--- src/rtl/prog_memory.sv ---
// Program memory with two combinational read ports (operand, fetch), a CPU write port,
// and a little-endian byte-stream loader that bulk-fills every word.
module prog_memory #(
    parameter int WORD_WIDTH = 8,
    parameter int DEPTH      = 16,
    localparam int ADDR_W    = $clog2(DEPTH)
) (
    input  logic                  clk,
    input  logic                  rst,
    input  logic                  write,
    input  logic [ADDR_W-1:0]     operand_addr,
    input  logic [WORD_WIDTH-1:0] operand_wdata,
    output logic [WORD_WIDTH-1:0] operand_rdata,
    input  logic [ADDR_W-1:0]     pc_addr,
    output logic [WORD_WIDTH-1:0] pc_data,
    input  logic                  load_start,
    input  logic [7:0]            rx_data,
    input  logic                  rx_valid,
    output logic                  rx_ready,
    output logic                  busy,
    output logic                  load_done,
    output logic                  write_err
);

    localparam int BYTES = WORD_WIDTH / 8;
    localparam int CNT_W = (BYTES > 1) ? $clog2(BYTES) : 1;
    localparam logic [ADDR_W-1:0] LAST_ADDR = ADDR_W'(DEPTH - 1);
    localparam logic [CNT_W-1:0]  LAST_BYTE = CNT_W'(BYTES - 1);

    typedef enum logic [1:0] {
        IDLE,
        LOAD,
        DONE
    } state_t;

    logic [WORD_WIDTH-1:0] mem [DEPTH];

    state_t                state_q,     state_d;
    logic [ADDR_W-1:0]     load_addr_q, load_addr_d;
    logic [CNT_W-1:0]      byte_cnt_q,  byte_cnt_d;
    logic [WORD_WIDTH-1:0] word_q,      word_d;
    logic                  busy_q,      busy_d;
    logic                  rx_ready_q,  rx_ready_d;
    logic                  load_done_q, load_done_d;
    logic                  write_err_q, write_err_d;

    logic                  mem_we;
    logic [ADDR_W-1:0]     mem_waddr;
    logic [WORD_WIDTH-1:0] mem_wdata;
    logic [WORD_WIDTH-1:0] word_asm;

    // Partial word with the incoming byte merged into its lane.
    always_comb begin
        word_asm = word_q;
        for (int unsigned k = 0; k < BYTES; k++) begin
            if (byte_cnt_q == CNT_W'(k)) begin
                word_asm[8*k +: 8] = rx_data;
            end
        end
    end

    always_comb begin
        state_d     = state_q;
        load_addr_d = load_addr_q;
        byte_cnt_d  = byte_cnt_q;
        word_d      = word_q;
        mem_we      = 1'b0;
        mem_waddr   = operand_addr;
        mem_wdata   = operand_wdata;

        case (state_q)
            IDLE: begin
                mem_we = write;
                if (load_start) begin
                    state_d     = LOAD;
                    load_addr_d = '0;
                    byte_cnt_d  = '0;
                end
            end
            LOAD: begin
                if (rx_valid) begin
                    if (byte_cnt_q == LAST_BYTE) begin
                        mem_we      = 1'b1;
                        mem_waddr   = load_addr_q;
                        mem_wdata   = word_asm;
                        load_addr_d = load_addr_q + 1'b1;
                        byte_cnt_d  = '0;
                        if (load_addr_q == LAST_ADDR) begin
                            state_d = DONE;
                        end
                    end else begin
                        word_d     = word_asm;
                        byte_cnt_d = byte_cnt_q + 1'b1;
                    end
                end
            end
            DONE:    state_d = IDLE;
            default: state_d = IDLE;
        endcase

        // Status outputs are registered from the next state so they line up with it.
        busy_d      = (state_d != IDLE);
        rx_ready_d  = (state_d == LOAD);
        load_done_d = (state_d == DONE);
        write_err_d = write && busy_q;
    end

    always_ff @(posedge clk or posedge rst) begin
        if (rst) begin
            state_q     <= IDLE;
            load_addr_q <= '0;
            byte_cnt_q  <= '0;
            word_q      <= '0;
            busy_q      <= 1'b0;
            rx_ready_q  <= 1'b0;
            load_done_q <= 1'b0;
            write_err_q <= 1'b0;
        end else begin
            state_q     <= state_d;
            load_addr_q <= load_addr_d;
            byte_cnt_q  <= byte_cnt_d;
            word_q      <= word_d;
            busy_q      <= busy_d;
            rx_ready_q  <= rx_ready_d;
            load_done_q <= load_done_d;
            write_err_q <= write_err_d;
        end
    end

    // Contents survive reset, so the array has no reset branch.
    always_ff @(posedge clk) begin
        if (mem_we) begin
            mem[mem_waddr] <= mem_wdata;
        end
    end

    assign operand_rdata = mem[operand_addr];
    assign pc_data       = mem[pc_addr];
    assign rx_ready      = rx_ready_q;
    assign busy          = busy_q;
    assign load_done     = load_done_q;
    assign write_err     = write_err_q;

endmodule
--- config.mk ---
export PLATFORM = ihp-sg13g2
export DESIGN_NAME = prog_memory
export DESIGN_NICKNAME = d
export VERILOG_FILES = /design/src/rtl/prog_memory.sv
export SDC_FILE = /design/constraint.sdc
export NUM_CORES = 1
export LEC_CHECK = 0
export BUFFER_PORTS_ARGS = -buffer_cell sg13g2_buf_2
export CAP_MARGIN = 20
export CORE_MARGIN = 18
export CORE_UTILIZATION = 60
export DETAILED_ROUTE_END_ITERATION = 12
export PLACE_DENSITY = 0.82
export SLEW_MARGIN = 0
export SYNTH_ARGS = -nofsm -noshare
export SYNTH_HDL_FRONTEND = slang
export SYNTH_SLANG_ARGS = --single-unit
--- constraint.sdc ---
create_clock -name clk -period 2.2 [get_ports clk]
set_clock_uncertainty 0.15 [all_clocks]
set_input_delay 0.44 -clock clk [delete_from_list [all_inputs] [get_ports clk]]
set_output_delay 0.44 -clock clk [all_outputs]
set_load 0.005 [all_outputs]
--- ihp-sg13g2_excerpts/config.mk ---
# Some lines of ihp-sg13g2/config.mk
# A value set with ?= is a default, which the design's own settings replace.
export DONT_USE_CELLS += \
sg13g2_lgcp_1 \
sg13g2_sighold \
sg13g2_slgcp_1 \
sg13g2_dfrbp_2
export IO_PLACER_V ?= Metal2
export IO_PLACER_H ?= Metal3
export MIN_ROUTING_LAYER    ?= Metal2
export MAX_ROUTING_LAYER    ?= Metal5
--- ihp-sg13g2_excerpts/tech.lef ---
# Some lines of ihp-sg13g2/lef/sg13g2_tech.lef
LAYER Metal2
  TYPE ROUTING ;
  DIRECTION VERTICAL ;
  PITCH 0.48 ;
  WIDTH 0.20 ;
END Metal2
LAYER Metal3
  TYPE ROUTING ;
  DIRECTION HORIZONTAL ;
  PITCH 0.42 ;
  WIDTH 0.20 ;
END Metal3
LAYER Metal4
  TYPE ROUTING ;
  DIRECTION VERTICAL ;
  PITCH 0.48 ;
  WIDTH 0.20 ;
END Metal4
LAYER Metal5
  TYPE ROUTING ;
  DIRECTION HORIZONTAL ;
  PITCH 0.42 ;
  WIDTH 0.20 ;
END Metal5
# Some lines of ihp-sg13g2/lef/sg13g2_stdcell.lef
SITE CoreSite
  CLASS CORE ;
  SIZE 0.48 BY 3.78 ;
END CoreSite
--- ihp-sg13g2_excerpts/setRC.tcl ---
# Some lines of ihp-sg13g2/setRC.tcl
# kohm/um and pF/um, for estimates until the routed wires are extracted.
set_layer_rc -layer Metal2 -resistance 2.53519E-03 -capacitance 1.69121E-04
set_layer_rc -layer Metal3 -resistance 1.54329E-03 -capacitance 1.82832E-04
set_layer_rc -layer Metal4 -resistance 6.31424E-04 -capacitance 1.66454E-04
set_layer_rc -layer Metal5 -resistance 6.84051E-04 -capacitance 8.57431E-05
set_wire_rc -signal -resistance 2.07259E-03 -capacitance 1.73072E-04
set_wire_rc -clock -resistance 2.48603E-03 -capacitance 1.44812E-04
--- ihp-sg13g2_excerpts/cells.lib ---
/* Excerpt of the cell library that the flow read, with its values unchanged. It holds, for a
   selection of cell families, the type with the most total area after synthesis (run 1). Some cells
   of the worst setup path after layout (run 1) are included. Some of that path's arcs have their
   delay table, in full. Everything else is left out. */
/* ihp-sg13g2/lib/sg13g2_stdcell_typ_1p20V_25C.lib */
library (sg13g2_stdcell_typ_1p20V_25C) {
  delay_model : table_lookup;
  capacitive_load_unit (1,pf);
  leakage_power_unit : "1pW";
  time_unit : "1ns";
  voltage_unit : "1V";
  nom_temperature : 25;
  nom_voltage : 1.2;
  operating_conditions (sg13g2_stdcell_typ_1p20V_25C) {
    process : 1;
    temperature : 25;
    voltage : 1.2;
  }
  lu_table_template (TIMING_DELAY_7x7ds1) {
    variable_1 : input_net_transition;
    variable_2 : total_output_net_capacitance;
  }
  cell (sg13g2_buf_1) {
    area : 7.2576;
    cell_leakage_power : 110.317;
    pin (X) {
      direction : "output";
      function : "A";
      max_capacitance : 0.3;
    }
    pin (A) {
      direction : "input";
      capacitance : 0.00226339;
    }
  }
  cell (sg13g2_buf_2) {
    area : 9.072;
    pin (X) {
      direction : "output";
      function : "A";
      max_capacitance : 0.6;
      timing () {
        related_pin : "A";
        timing_sense : positive_unate;
        timing_type : combinational;
        cell_fall (TIMING_DELAY_7x7ds1) {
          index_1 ("0.0186, 0.0966, 0.174, 0.3294, 0.6408, 1.263, 2.5074");
          index_2 ("0.001, 0.0468, 0.078, 0.1296, 0.216, 0.36, 0.6");
          values ( \
            "0.0610477, 0.122568, 0.157706, 0.215185, 0.311077, 0.470558, 0.736255", \
            "0.0973287, 0.160149, 0.195372, 0.252816, 0.348678, 0.508213, 0.773823", \
            "0.121182, 0.185907, 0.221283, 0.278717, 0.374545, 0.533945, 0.799671", \
            "0.154834, 0.224317, 0.259635, 0.317004, 0.4127, 0.572011, 0.837483", \
            "0.200369, 0.278554, 0.314848, 0.371552, 0.466412, 0.625818, 0.890958", \
            "0.25536, 0.348347, 0.386094, 0.442896, 0.537948, 0.696205, 0.961124", \
            "0.323575, 0.436744, 0.478766, 0.539276, 0.635419, 0.794093, 1.05872" \
          );
        }
      }
    }
    pin (A) {
      direction : "input";
      capacitance : 0.00261926;
    }
  }
  cell (sg13g2_dfrbpq_1) {
    area : 48.9888;
    cell_leakage_power : 510.516;
    pin (Q) {
      direction : "output";
      function : "IQ";
      max_capacitance : 0.3;
    }
    pin (CLK) {
      direction : "input";
      capacitance : 0.00276968;
    }
    pin (D) {
      direction : "input";
      capacitance : 0.00141962;
    }
    pin (RESET_B) {
      direction : "input";
      capacitance : 0.00508666;
    }
    ff (IQ,IQN) {
      clear : "RESET_B'";
      clocked_on : "CLK";
      next_state : "D";
    }
  }
  cell (sg13g2_mux4_1) {
    area : 38.1024;
    cell_leakage_power : 464.975;
    pin (X) {
      direction : "output";
      function : "(A0*(!S0*!S1))+(A1*(S0*!S1))+(A2*(!S0*S1))+(A3*(S0*S1))";
      max_capacitance : 0.3;
      timing () {
        related_pin : "A2";
        timing_sense : positive_unate;
        timing_type : combinational;
        cell_fall (TIMING_DELAY_7x7ds1) {
          index_1 ("0.0186, 0.0966, 0.174, 0.3294, 0.6408, 1.263, 2.5074");
          index_2 ("0.001, 0.0234, 0.039, 0.0648, 0.108, 0.18, 0.3");
          values ( \
            "0.169884, 0.250933, 0.290518, 0.351305, 0.448405, 0.608069, 0.873406", \
            "0.201829, 0.282889, 0.322916, 0.383259, 0.48058, 0.640507, 0.905618", \
            "0.227137, 0.308401, 0.348543, 0.40936, 0.506572, 0.666273, 0.931593", \
            "0.26871, 0.352597, 0.393311, 0.454309, 0.551826, 0.71173, 0.977068", \
            "0.330393, 0.419352, 0.461079, 0.523465, 0.621845, 0.782009, 1.04729", \
            "0.414134, 0.513587, 0.557748, 0.622727, 0.72157, 0.882173, 1.14754", \
            "0.521825, 0.639629, 0.688975, 0.756961, 0.860346, 1.02188, 1.28795" \
          );
        }
      }
    }
    pin (A0) {
      direction : "input";
      capacitance : 0.0027824;
    }
    pin (A1) {
      direction : "input";
      capacitance : 0.00275974;
    }
    pin (A2) {
      direction : "input";
      capacitance : 0.00278105;
    }
    pin (A3) {
      direction : "input";
      capacitance : 0.00284281;
    }
    pin (S0) {
      direction : "input";
      capacitance : 0.00824878;
    }
    pin (S1) {
      direction : "input";
      capacitance : 0.00501805;
    }
  }
}
After elaboration in Yosys (flattened, before gate mapping). Memories as Yosys holds them, arrays and structs flattened. Cells that the tools add are included. W data, S select, Z words.

Register bits: 19. Bits in writable memories: 128. Input bits: 29. Output and inout port bits: 20. Word-level logic and storage cells: 50. Memories: 1.

Memories: mem (depth 16, width 8, read ports 2, clocked after Yosys merged registers in 0, write ports 1, RTL line 36) `logic [WORD_WIDTH-1:0] mem [DEPTH];`.

Add/sub/neg operators: 2. Eq/ne operators: 7. Mux-type cells: 25. Reductions and logical operators: 7.

Operator list (number): $mux W8 (4); $mux W4 (6); $mux W2 (4); $pmux W4 S2 (1); $mux W1 (7); $ne A2 B2 Y1 const B (3); $reduce_and A3 Y1 (2); $add A4 B1 Y4 const B (1); $eq A2 B1 Y1 const B (2); $eq A4 B4 Y1 const B (1); $pmux W1 S2 (2); $pmux W2 S2 (1); $reduce_and A4 Y1 (1); $reduce_bool A2 Y1 (2); $eq A2 B2 Y1 const B (1); $logic_not A2 Y1 (1); $add A1 B1 Y1 const B (1); $logic_and A1 B1 Y1 (1).

Logic depth before layout (Yosys ltp). Gate-level depths: netlist (run 1).

Depth after elaboration: 6. Depth in mapped cells: 9. Mapped depth without buffers: 5.

Worst setup path after synthesis (run 1). OpenSTA, ideal clock, no wires.

Path type: input to output. From: input port operand_addr[2]. To: output port operand_rdata[0]. Arrival time: 1.352 ns. Data required time: 1.610 ns. Setup slack: 0.258 ns. Stages on the path: 4. Path buffers: 2. Path through: buf_1 > buf_1 > mux4_1 > mux4_1.

Cells in the longest elaborated chain, start to end: 1.

RTL lines: start: declaration (RTL line 11) `input logic [ADDR_W-1:0] operand_addr,`; $mem_v2 Z16 W8; end: declaration (RTL line 13) `output logic [WORD_WIDTH-1:0] operand_rdata,`.

Every way passes these cells.

Worst setup path in the final report (run 1). Same ends and word-level chain as after synthesis.

The excerpt's cells in the synthesized netlist (run 1).
Instances and area: dfrbpq_1 (number 136, area 6662.5 um^2); mux4_1 (number 80, area 3048.2 um^2); buf_1 (number 35, area 254.0 um^2); buf_2 (number 11, area 99.8 um^2); types not in the excerpt (20) (number 218, area 3343.8 um^2); total (number 480, area 13408.2 um^2).

Worst setup path after layout (run 1), arc by arc. Loads are pin plus wire capacitance. Wire resistance can move a delay away from a plain table lookup.

Path type: input to output. Arrival at the input port: 0.4400 ns.

Arcs: buf_2 (pins A->X, edge in and out rise->rise, input wire delay 0.0001 ns, input transition 0.0002 ns, load capacitance 0.0739 pF, arc delay 0.1544 ns); buf_2 (pins A->X, edge in and out rise->rise, input wire delay 0.0016 ns, input transition 0.1564 ns, load capacitance 0.0872 pF, arc delay 0.2393 ns); mux4_1 (pins S0->X, edge in and out rise->fall, input wire delay 0.0037 ns, input transition 0.1831 ns, load capacitance 0.0092 pF, arc delay 0.2914 ns); mux4_1 (pins A2->X, edge in and out fall->fall, input wire delay 0.0002 ns, input transition 0.0574 ns, load capacitance 0.0055 pF, arc delay 0.2021 ns); buf_2 (pins A->X, edge in and out fall->fall, input wire delay 0.0001 ns, input transition 0.0508 ns, load capacitance 0.0080 pF, arc delay 0.0854 ns).

Arrival time: 1.4185 ns. Data required time: 1.6100 ns. Setup slack: 0.1915 ns.

==> results of run 1 <==
==> registers in the layout (all words and copies together) (netlist names) <==
| signal | cells |
|---|---|
| mem | 128 |
| write_err | 1 |
| busy | 1 |
| load_addr_q | 4 |
| state_q | 1 |
| load_done | 1 |
==> cell usage after synthesis <==
master / count / area, µm²
buf_2: 11 / 99.79
nor3_2: 2 / 32.66
mux4_1: 80 / 3048
nand4_1: 1 / 10.89
and2_1: 5 / 45.36
buf_4: 10 / 145.2
tiehi: 1 / 7.258
nor2b_1: 5 / 45.36
o21ai_1: 2 / 18.14
inv_1: 9 / 48.99
dfrbpq_1: 136 / 6662
buf_1: 35 / 254.0
mux2_1: 138 / 2504
mux2_2: 2 / 39.92
nand2_1: 13 / 94.35
nor3_1: 5 / 45.36
nand2b_1: 2 / 18.14
nor2_1: 3 / 21.77
a21oi_1: 2 / 18.14
buf_8: 4 / 94.35
nand3b_1: 2 / 25.40
nand3_1: 4 / 36.29
a21o_1: 3 / 38.10
a22oi_1: 5 / 54.24
==> where the power goes <==
part / internal (mW) / switching, mW
clock: 2.16 / 0.935
sequential: 4.93 / 0.633
combinational: 1.42 / 0.711
==> layer usage <==
metal	up-vias	GRT usage, %
Metal1	2379	-
Metal2	2236	28.12
Metal4	6	0.4974
Metal3	144	15.32
Metal5	-	0
==> cell type report <==
class	instances	share of cell area, %
clock buffer	49	9.186
sequential	136	40.69
tie	128	5.673
clock inverter	8	0.2659
multi-input combinational	274	37.23
timing repair buffer	120	6.659
inverter	9	0.2992
==> cells by family (layout without fill, tap and decap cells) <==
logic type             count (synthesis)  after routing  share of synthesized area [%]
DFF                                  136            136                          49.69
buffers and inverters                 69            186                          4.790
muxes                                220            220                          41.71
AOI/OAI and AO/OA                     12             12                         0.9594
and+or+nand+nor                       42             42                          2.801
other                                  1            128                        0.05413
==> worst max path at each step <==
stage	to	slack, ns
2_1_floorplan	operand_rdata[0]	0.26
3_3_place_gp	pc_data[5]	0.21
3_5_place_dp	mem[10][6]	0.17
4_1_cts	pc_data[4]	0.19
5_1_grt	operand_rdata[0]	0.13
6_report	operand_rdata[0]	0.19
==> metrics by stage <==
step	util, %	hold WS (ns)	worst slack (ns)	total power, mW
after CTS	74.65	0.07560	0.1853	10.81
after floorplan	-	0.1175	0.2585	7.014
after global placement	67.59	0.1157	0.2130	7.554
final	74.65	0.09026	0.1915	10.80
after global routing	74.65	0.07345	0.1295	11.21
after detailed placement	67.59	0.1271	0.1732	7.669
==> critical path, cell delays in order <==
cell	delay, ns
buf_2	0.15
buf_2	0.24
mux4_1	0.29
mux4_1	0.20
buf_2	0.09
==> results.md, run 1 <==
- Hold/Removal Path Class: in -> reg
- Die ar.: 34410 µm²
- Maximum vdd drop: about 5.4 mV
- Clock tree from TritonCTS: built
- DRC: 0
- Maximum number of pins on one net before global-route repair: 17
- Metal4 WL post-DR: 1.121 mm
- Filler cells: 800
- Final setup vio count: 0
- DRT Wirelength: 26.37 mm
- Required time worst endpoint: 1.61 ns
- Die X: 185.5 µm
- CP Launch Type: input pin
- Crit path DAT: between 1 and 1.5 ns
- CTS Hold Bufs: 0
- Most frequent cells in the layout: 138 x mux2_1, 136 x dfrbpq_1, 128 x tiehi, 80 x mux4_1, 56 x buf_2
- Vias per inst: 6.581
- Max clock buf depth: 3
- Wire per inst: 36.42 µm
- Layout area overhead: 22.12%
- Diodes inserted: 0
- Critical path peak fanout: 7
- Max-cap violation count: 0
- Post-CTS Setup Inserts: 0
- CTS buffer count: 49
- Metal3 Wirelength: around 11 mm
- FF/Latch Area: 6662 µm²
- Highest clock rate: approximately 0.5 GHz
- Min-delay src: write
- Number of max-fanout violations in the final report: 1
- Area of the multi-input gates: 6096 µm²
- Routed via count: ~4800
- Core area: ~22000 µm²
- Cell Area, Placed: approximately 15000 µm²
- Dpl cells: around 670
- First-pass GRT wire length: between 30 and 40 mm
- Initial drt markers: 325
- Commonest non-fill, non-tap cell in the layout: mux2_1
- Design area: 16380 µm²
- IO Pins: 49
- Clock Latency Late Sink: 0.37 ns
- Port bufs: 48
- Max-slew violations: 0
- # clock sinks: 136
- Syn Inst Count: 480
- Syn Area/Cell: ~28 µm²
- Fin nets: about 750
- Status: complete, but fails checks
- Register area share after synthesis: between 40% and 50%
- Reg2reg end: mem[10][5]
- Unrepaired setup endpoints after global routing: no
- Tap cell count: 0
- Dpl hpwl: 18.45 mm
- Hold Path Cell Cnt: 2
- Final std cells w/o fill: around 720
- Failing checks: max-fanout violations
- PD cells: approximately 660 nW/µm²
- CP Capture Type: output pin
- Min Tclk post-route: 2.008 ns
- Row Count: 39
- DRT Metal2 WL: 14.53 mm
- Vias in the first global route: ~5200
- Top sig layer: Metal5
- Slew HR: 86.04%
- Initial Util: approximately three fifths
- Distinct cells, synth: 24
- CP Class: in -> out
- Reg clk slew, reported paths: roughly 0.02 ns
- Hold EP: write_err
- Flops & latches, synth: 136
- Syn. warnings: 1
- 1st-pass router iterations: 5
- Reg2reg setup slack: ~0.34 ns
- Share of cells above drive strength 1: 16.44%
- Remaining Overflow, GRT: 0
- Global Route Usage Sum: 10.61%
- Final Hold Fails: 0
- Final period util: slightly above 90%
- Clock root buffer: buf_8
- Chip height: between 150 and 200 µm
- LEAKAGE: 494.9 nW
- H-tree Lvls: 5
- Setup total negative slack: 0 ns
- CP Launch Point: operand_addr[2]
- Post-CTS Resized: 0
- Cell Area, Synth: 13410 µm²
- Post-detailed-route count of antenna-violating nets: 0
- Initial antenna violation count: 0
- Final RePlAce weighted congestion: 0.4774
- Slew @ Worst Pin: 0.3500 ns
- Reg2Reg Depth: 6
- FF-to-FF Start: state_q[0]
No activity file was read; power rests on OpenSTA's default activity.
==> run 2, diff against run 1 <==
--- a/config.mk
+++ b/config.mk
@@ -7,10 +7,11 @@
 export LEC_CHECK = 0
 export BUFFER_PORTS_ARGS = -buffer_cell sg13g2_buf_2
 export CAP_MARGIN = 20
-export CORE_MARGIN = 18
+export CORE_MARGIN = 20
 export CORE_UTILIZATION = 60
 export DETAILED_ROUTE_END_ITERATION = 12
 export PLACE_DENSITY = 0.82
+export SKIP_CTS_REPAIR_TIMING = 1
 export SLEW_MARGIN = 0
 export SYNTH_ARGS = -nofsm -noshare
 export SYNTH_HDL_FRONTEND = slang
==> constraint.sdc (replaced) <==
create_clock -name clk -period 1.9 [get_ports clk]
set_clock_uncertainty 0.15 [all_clocks]
set_input_delay 0.38 -clock clk [delete_from_list [all_inputs] [get_ports clk]]
set_output_delay 0.38 -clock clk [all_outputs]
set_load 0.005 [all_outputs]
==> results.md, run 2 (synthesis gave the netlist of run 1 again) <==
- Status: complete, but fails checks
- Failing checks: max-fanout violations
- Routed via count: 4859 (+2.0%)
- PD cells: 756.3 nW/µm² (+15%)
- Final setup vio count: 0 (unchanged)
- DRT Wirelength: 27.70 mm (+5.1%)
- Slew @ Worst Pin: 0.2982 ns (-0.05179 ns)
- Reg clk slew, reported paths: 0.02 ns (about the same)
- Tap cell count: 0 (unchanged)
- Layout area overhead: 23.78%
- Slew HR: 88.11% (+2.1 points)
- Metal3 Wirelength: 11.91 mm (+12%)
- Tot Pwr: 12.55 mW (+16%)
- H-tree Lvls: 5 (unchanged)
- Commonest non-fill, non-tap cell in the layout: mux2_1
- Global Route Usage Sum: 10.45% (-0.16 points)
- Clock tree from TritonCTS: built
- # clock sinks: 136 (unchanged)
- Unrepaired setup endpoints after global routing: no
- Post-detailed-route count of antenna-violating nets: 0 (unchanged)
- Required time worst endpoint: 1.37 ns (-0.24 ns)
- Wire per inst: 37.99 µm (+4.3%)
- Number of max-fanout violations in the final report: 1 (unchanged)
- Share of cells above drive strength 1: 18.79% (+2.4 points)
- Setup total negative slack: 0 ns (unchanged)
- CP Launch Type: input pin
- Most frequent cells in the layout: 138 x mux2_1, 136 x dfrbpq_1, 128 x tiehi, 80 x mux4_1, 65 x buf_2
- Port bufs: 48 (unchanged)
- CP Class: in -> out
- Fin nets: 752 (+0.67%)
- DRC: 0 (unchanged)
- Reg2reg end: mem[8][0]
- Reg2Reg Depth: 6 (unchanged)
- Max clock buf depth: 3 (unchanged)
- DRT Metal2 WL: 14.67 mm (+0.96%)
- Remaining Overflow, GRT: 0 (unchanged)
- Initial Util: 62.53% (+1.4 points)
- LEAKAGE: 456.9 nW (-7.7%)
- Clock Latency Late Sink: 0.37 ns (about the same)
- CTS buffer count: 49 (unchanged)
- Crit path DAT: 1.31 ns (-0.11 ns)
- Die ar.: 35910 µm² (+4.4%)
- Dpl hpwl: 19.78 mm (+7.2%)
- Vias per inst: 6.665 (+1.3%)
- Metal4 WL post-DR: 1.116 mm (-0.45%)
- Diodes inserted: 0 (unchanged)
- Initial drt markers: 288 (-11%)
- Hold Path Cell Cnt: 2 (unchanged)
- Min-delay src: write
- Critical path peak fanout: 8 (+1)
- Max-cap violation count: 0 (unchanged)
- Filler cells: 742 (-7.2%)
- Vias in the first global route: 5184 (+0.58%)
- Hold EP: write_err
- Highest clock rate: between 0.5 and 0.6 GHz
- 1st-pass router iterations: 5 (unchanged)
- Die X: 189.5 µm (+2.2%)
- Final Hold Fails: 0 (unchanged)
- Maximum vdd drop: 9.568 mV (+76%)
- IO Pins: 49 (unchanged)
- Max reg flops: 128 (unchanged)
- Clock root buffer: buf_8
- FF-to-FF Start: state_q[0]
- Biggest register: mem
- Final RePlAce weighted congestion: 0.4927 (+3.2%)
- First-pass GRT wire length: 41.12 mm (+3.7%)
- Final period util: 96.87%
- Initial antenna violation count: 0 (unchanged)
- Row Count: 38 (-2.6%)
- Chip height: 189.5 µm (+2.2%)
- Core area: 21440 µm² (-2.2%)
- Hold/Removal Path Class: in -> reg
- CP Capture Type: output pin
- Maximum number of pins on one net before global-route repair: 17 (unchanged)
- Max-slew violations: 0 (unchanged)
- Largest regs: mem (128), load_addr_q (4)
- Reg2reg setup slack: 0.16 ns (-0.18 ns)
- Min Tclk post-route: 1.841 ns
[run 2: area by class of cell]
| class | count | area [µm²] | area share [%] |
|---|---|---|---|
| Clock inverter | 8 | 43.55 | 0.2624 |
| Tie cell | 128 | 929.0 | 5.597 |
| Timing Repair Buffer | 125 | 1312 | 7.904 |
| Multi-Input combinational cell | 274 | 6096 | 36.73 |
| Inverter | 9 | 48.99 | 0.2952 |
| Clock buffer | 49 | 1504 | 9.063 |
| Sequential cell | 136 | 6662 | 40.14 |
[run 2: worst max-delay path: stages]
cell,delay (ns)
buf_2,0.17
buf_2,0.21
mux4_1,0.27
mux4_1,0.19
buf_2,0.08
[run 2: layer usage]
layer | part of all wire, % | GRT usage [%] | vias up
Metal4 | 4.0 | 0.3222 | 4
Metal2 | 53 | 26.79 | 2307
Metal3 | 43 | 15.95 | 159
Metal1 | - | - | 2389
Metal5 | 0.022 | 0 | -
[run 2: report_power, final]
group / internal, mW / total (mW) / switching [mW]
registers: 5.71 / 6.46 / 0.750
clock network: 2.51 / 3.56 / 1.05
logic: 1.67 / 2.53 / 0.862
total: 9.89 / 12.6 / 2.66
[run 2: worst max-delay path by stage]
stage / from / end / cells after the start
finish: pc_addr[2] / pc_data[4] / 5
global route: pc_addr[2] / pc_data[4] / 5
CTS: pc_addr[2] / pc_data[4] / 5
detailed placement: rx_valid / mem[2][5] / 7
global placement: pc_addr[2] / pc_data[4] / 5
floorplan: operand_addr[2] / operand_rdata[0] / 4
[run 2: through the flow]
step           area (µm²)  worst slack (ns)  util, %  hold slack, ns  std cells
2_1_floorplan       14330           0.07846        -          0.1175        607
3_3_place_gp        15050           0.07709    70.18          0.1153        672
3_5_place_dp        15050          0.002470    70.18          0.1180        672
4_1_cts             16600           0.05430    77.40         0.02189        729
5_1_grt             16600           0.02612    77.40         0.01421        729
6_report            16600           0.05940    77.40         0.03163        729
==> run 3, diff against run 2 <==
--- a/config.mk
+++ b/config.mk
@@ -7,10 +7,12 @@
 export LEC_CHECK = 0
 export BUFFER_PORTS_ARGS = -buffer_cell sg13g2_buf_2
 export CAP_MARGIN = 20
+export CELL_PAD_IN_SITES_DETAIL_PLACEMENT = 0
+export CELL_PAD_IN_SITES_GLOBAL_PLACEMENT = 1
 export CORE_MARGIN = 20
-export CORE_UTILIZATION = 60
+export CORE_UTILIZATION = 53
 export DETAILED_ROUTE_END_ITERATION = 12
-export PLACE_DENSITY = 0.82
+export PLACE_DENSITY_LB_ADDON = 0.1
 export SKIP_CTS_REPAIR_TIMING = 1
 export SLEW_MARGIN = 0
 export SYNTH_ARGS = -nofsm -noshare
==> results.md, run 3 (synthesis gave the netlist of run 1 again) <==
- Crit path to: operand_rdata[0]
- DRT Wirelength: 26.90 mm (-2.9%)
- Wire per inst: 37.00 µm (-2.6%)
- 1st-pass router iterations: 4 (-1)
- Crit path DAT: 1.31 ns (about the same)
- Chip height: 199.1 µm (+5.0%)
- Clock root buffer: buf_8
- Largest regs: mem (128), load_addr_q (4)
- Initial Util: 54.45% (-8.1 points)
- CP Launch Type: input pin
- Initial drt markers: 232 (-19%)
- Cell Area, Placed: 14890 µm² (-1.0%)
- Die ar.: 39620 µm² (+10%)
- Hold Path Cell Cnt: 2 (unchanged)
- Final Hold Fails: 0 (unchanged)
- Power share of the clock group: 28.5% (+0.2 points)
- Final RePlAce weighted congestion: 0.4822 (-2.1%)
- Reg2reg setup slack: 0.29 ns (+0.13 ns)
- IO Pins: 49 (unchanged)
- Max reg flops: 128 (unchanged)
- Reg2reg end: mem[4][1]
- Psw: 2.609 mW (-2.1%)
- Min Hold Slack: 0.03549 ns (+0.003858 ns)
- Biggest register: mem
- CP Capture Type: output pin
- Post-detailed-route count of antenna-violating nets: 0 (unchanged)
- CP Launch Point: operand_addr[0]
- Final core occ: 66.77% (-11 points)
- Final period util: 96.65% (-0.23 points)
- CP Class: in -> out
- FF-to-FF Start: state_q[0]
- DRC: 0 (unchanged)
- Gate power share: 20.0% (-0.2 points)
- PD cells: 759.0 nW/µm² (+0.36%)
- Critical path peak fanout: 7 (-1)
- Design area: 16440 µm² (-0.93%)
- Slew @ Worst Pin: 0.2818 ns (-0.01649 ns)
- Switch share: 20.90% (-0.32 points)
- Number of max-fanout violations in the final report: 1 (unchanged)
- Highest clock rate: 0.5446 GHz (+0.24%)
- Required time worst endpoint: 1.37 ns (about the same)
- Layout area overhead: 22.63%
- H-tree Lvls: 5 (unchanged)
- Remaining Overflow, GRT: 0 (unchanged)
- Seq pwr share: 51.5% (about the same)
- Tot Pwr: 12.48 mW (-0.57%)
- Core area: 24620 µm² (+15%)
- Reg clk slew, reported paths: 0.02 ns (about the same)
- Maximum vdd drop: 9.113 mV (-4.7%)
- Min Tclk post-route: 1.836 ns (-0.004315 ns)
- Slew HR: 88.76% (+0.66 points)
- Status: complete, but fails checks
- Fin nets: 750 (-0.27%)
- Share of cells above drive strength 1: 18.57% (-0.22 points)
- Max-cap violation count: 0 (unchanged)
- Die X: 199.1 µm (+5.0%)
- CTS buffer count: 49 (unchanged)
- Setup total negative slack: 0 ns (unchanged)
- Routed via count: 4600 (-5.3%)
- Final setup vio count: 0 (unchanged)
- Commonest non-fill, non-tap cell in the layout: mux2_1
- Vias in the first global route: 5063 (-2.3%)
- Maximum number of pins on one net before global-route repair: 17 (unchanged)
- Port bufs: 48 (unchanged)
- Max-slew violations: 0 (unchanged)
- Unrepaired setup endpoints after global routing: no
- Dpl hpwl: 20.21 mm (+2.2%)
- Filler cells: 1095 (+48%)
- Final std cells w/o fill: 727 (-0.27%)
- # clock sinks: 136 (unchanged)
- Final WS setup: 0.06372 ns (+0.004315 ns)
- Most frequent cells in the layout: 138 x mux2_1, 136 x dfrbpq_1, 128 x tiehi, 80 x mux4_1, 69 x buf_2
- Global Route Usage Sum: 9.215% (-1.2 points)
- Clock Latency Late Sink: 0.36 ns (about the same)
- Clock tree from TritonCTS: built
- Diodes inserted: 0 (unchanged)
- First-pass GRT wire length: 39.84 mm (-3.1%)
- Internal power: 9.870 mW (-0.17%)
- Dpl cells: 670 (-0.30%)
- Vias per inst: 6.327 (-5.1%)
- Row Count: 41 (+7.9%)
- Reg2Reg Depth: 7 (+1)
- Tap cell count: 0 (unchanged)
- Pre-CTS WS: 0.05299 ns (+0.05052 ns)
- Initial antenna violation count: 0 (unchanged)
- Hold/Removal Path Class: in -> reg
- LEAKAGE: 643.8 nW (+41%)
- Max clock buf depth: 3 (unchanged)
- Failing checks: max-fanout violations
-- run 3: cell types whose count changed in the layout (fill, tap and decap cells not counted), sizes merged --
cell and change:
buf -2
-- run 3: worst min path at each step --
stage / startpoint / slack, ns / endpoint
2_1_floorplan: busy / 0.12 / write_err
3_3_place_gp: busy / 0.11 / write_err
3_5_place_dp: busy / 0.12 / write_err
4_1_cts: write / 0.02 / write_err
5_1_grt: write / 0.01 / write_err
6_report: write / 0.04 / write_err
-- run 3: metal layers --
| metal | vias to the layer above | wire, µm | GRT usage [%] |
|---|---|---|---|
| Metal1 | 2384 | - | - |
| Metal2 | 2137 | 14320 | 23.13 |
| Metal3 | 79 | 11880 | 14.67 |
| Metal4 | 0 | 691 | 0 |
| Metal5 | - | 0 | 0 |
-- run 3: critical path, stage by stage --
cell,delay [ns]
buf_2,0.13
buf_1,0.21
mux4_1,0.28
mux4_1,0.21
buf_2,0.09
-- run 3: layout make-up --
cell class	instances	area (µm²)	share of cell area [%]
Clock buffer	49	1504	9.148
Sequential cell	136	6662	40.52
Timing Repair Buffer	123	1158	7.040
Clock inverter	8	43.55	0.2648
Tie cell	128	929.0	5.650
Inverter	9	48.99	0.2979
Multi-Input combinational cell	274	6096	37.08
-- run 3: power groups by stage --
stage               sequential (mW)  clock, mW  combinational [mW]
global placement               6.40          0                2.45
global route                   6.56       3.72                2.69
floorplan                      6.14          0                1.98
CTS                            6.43       3.58                2.51
finish                         6.43       3.56                2.49
detailed placement             6.46          0                2.48
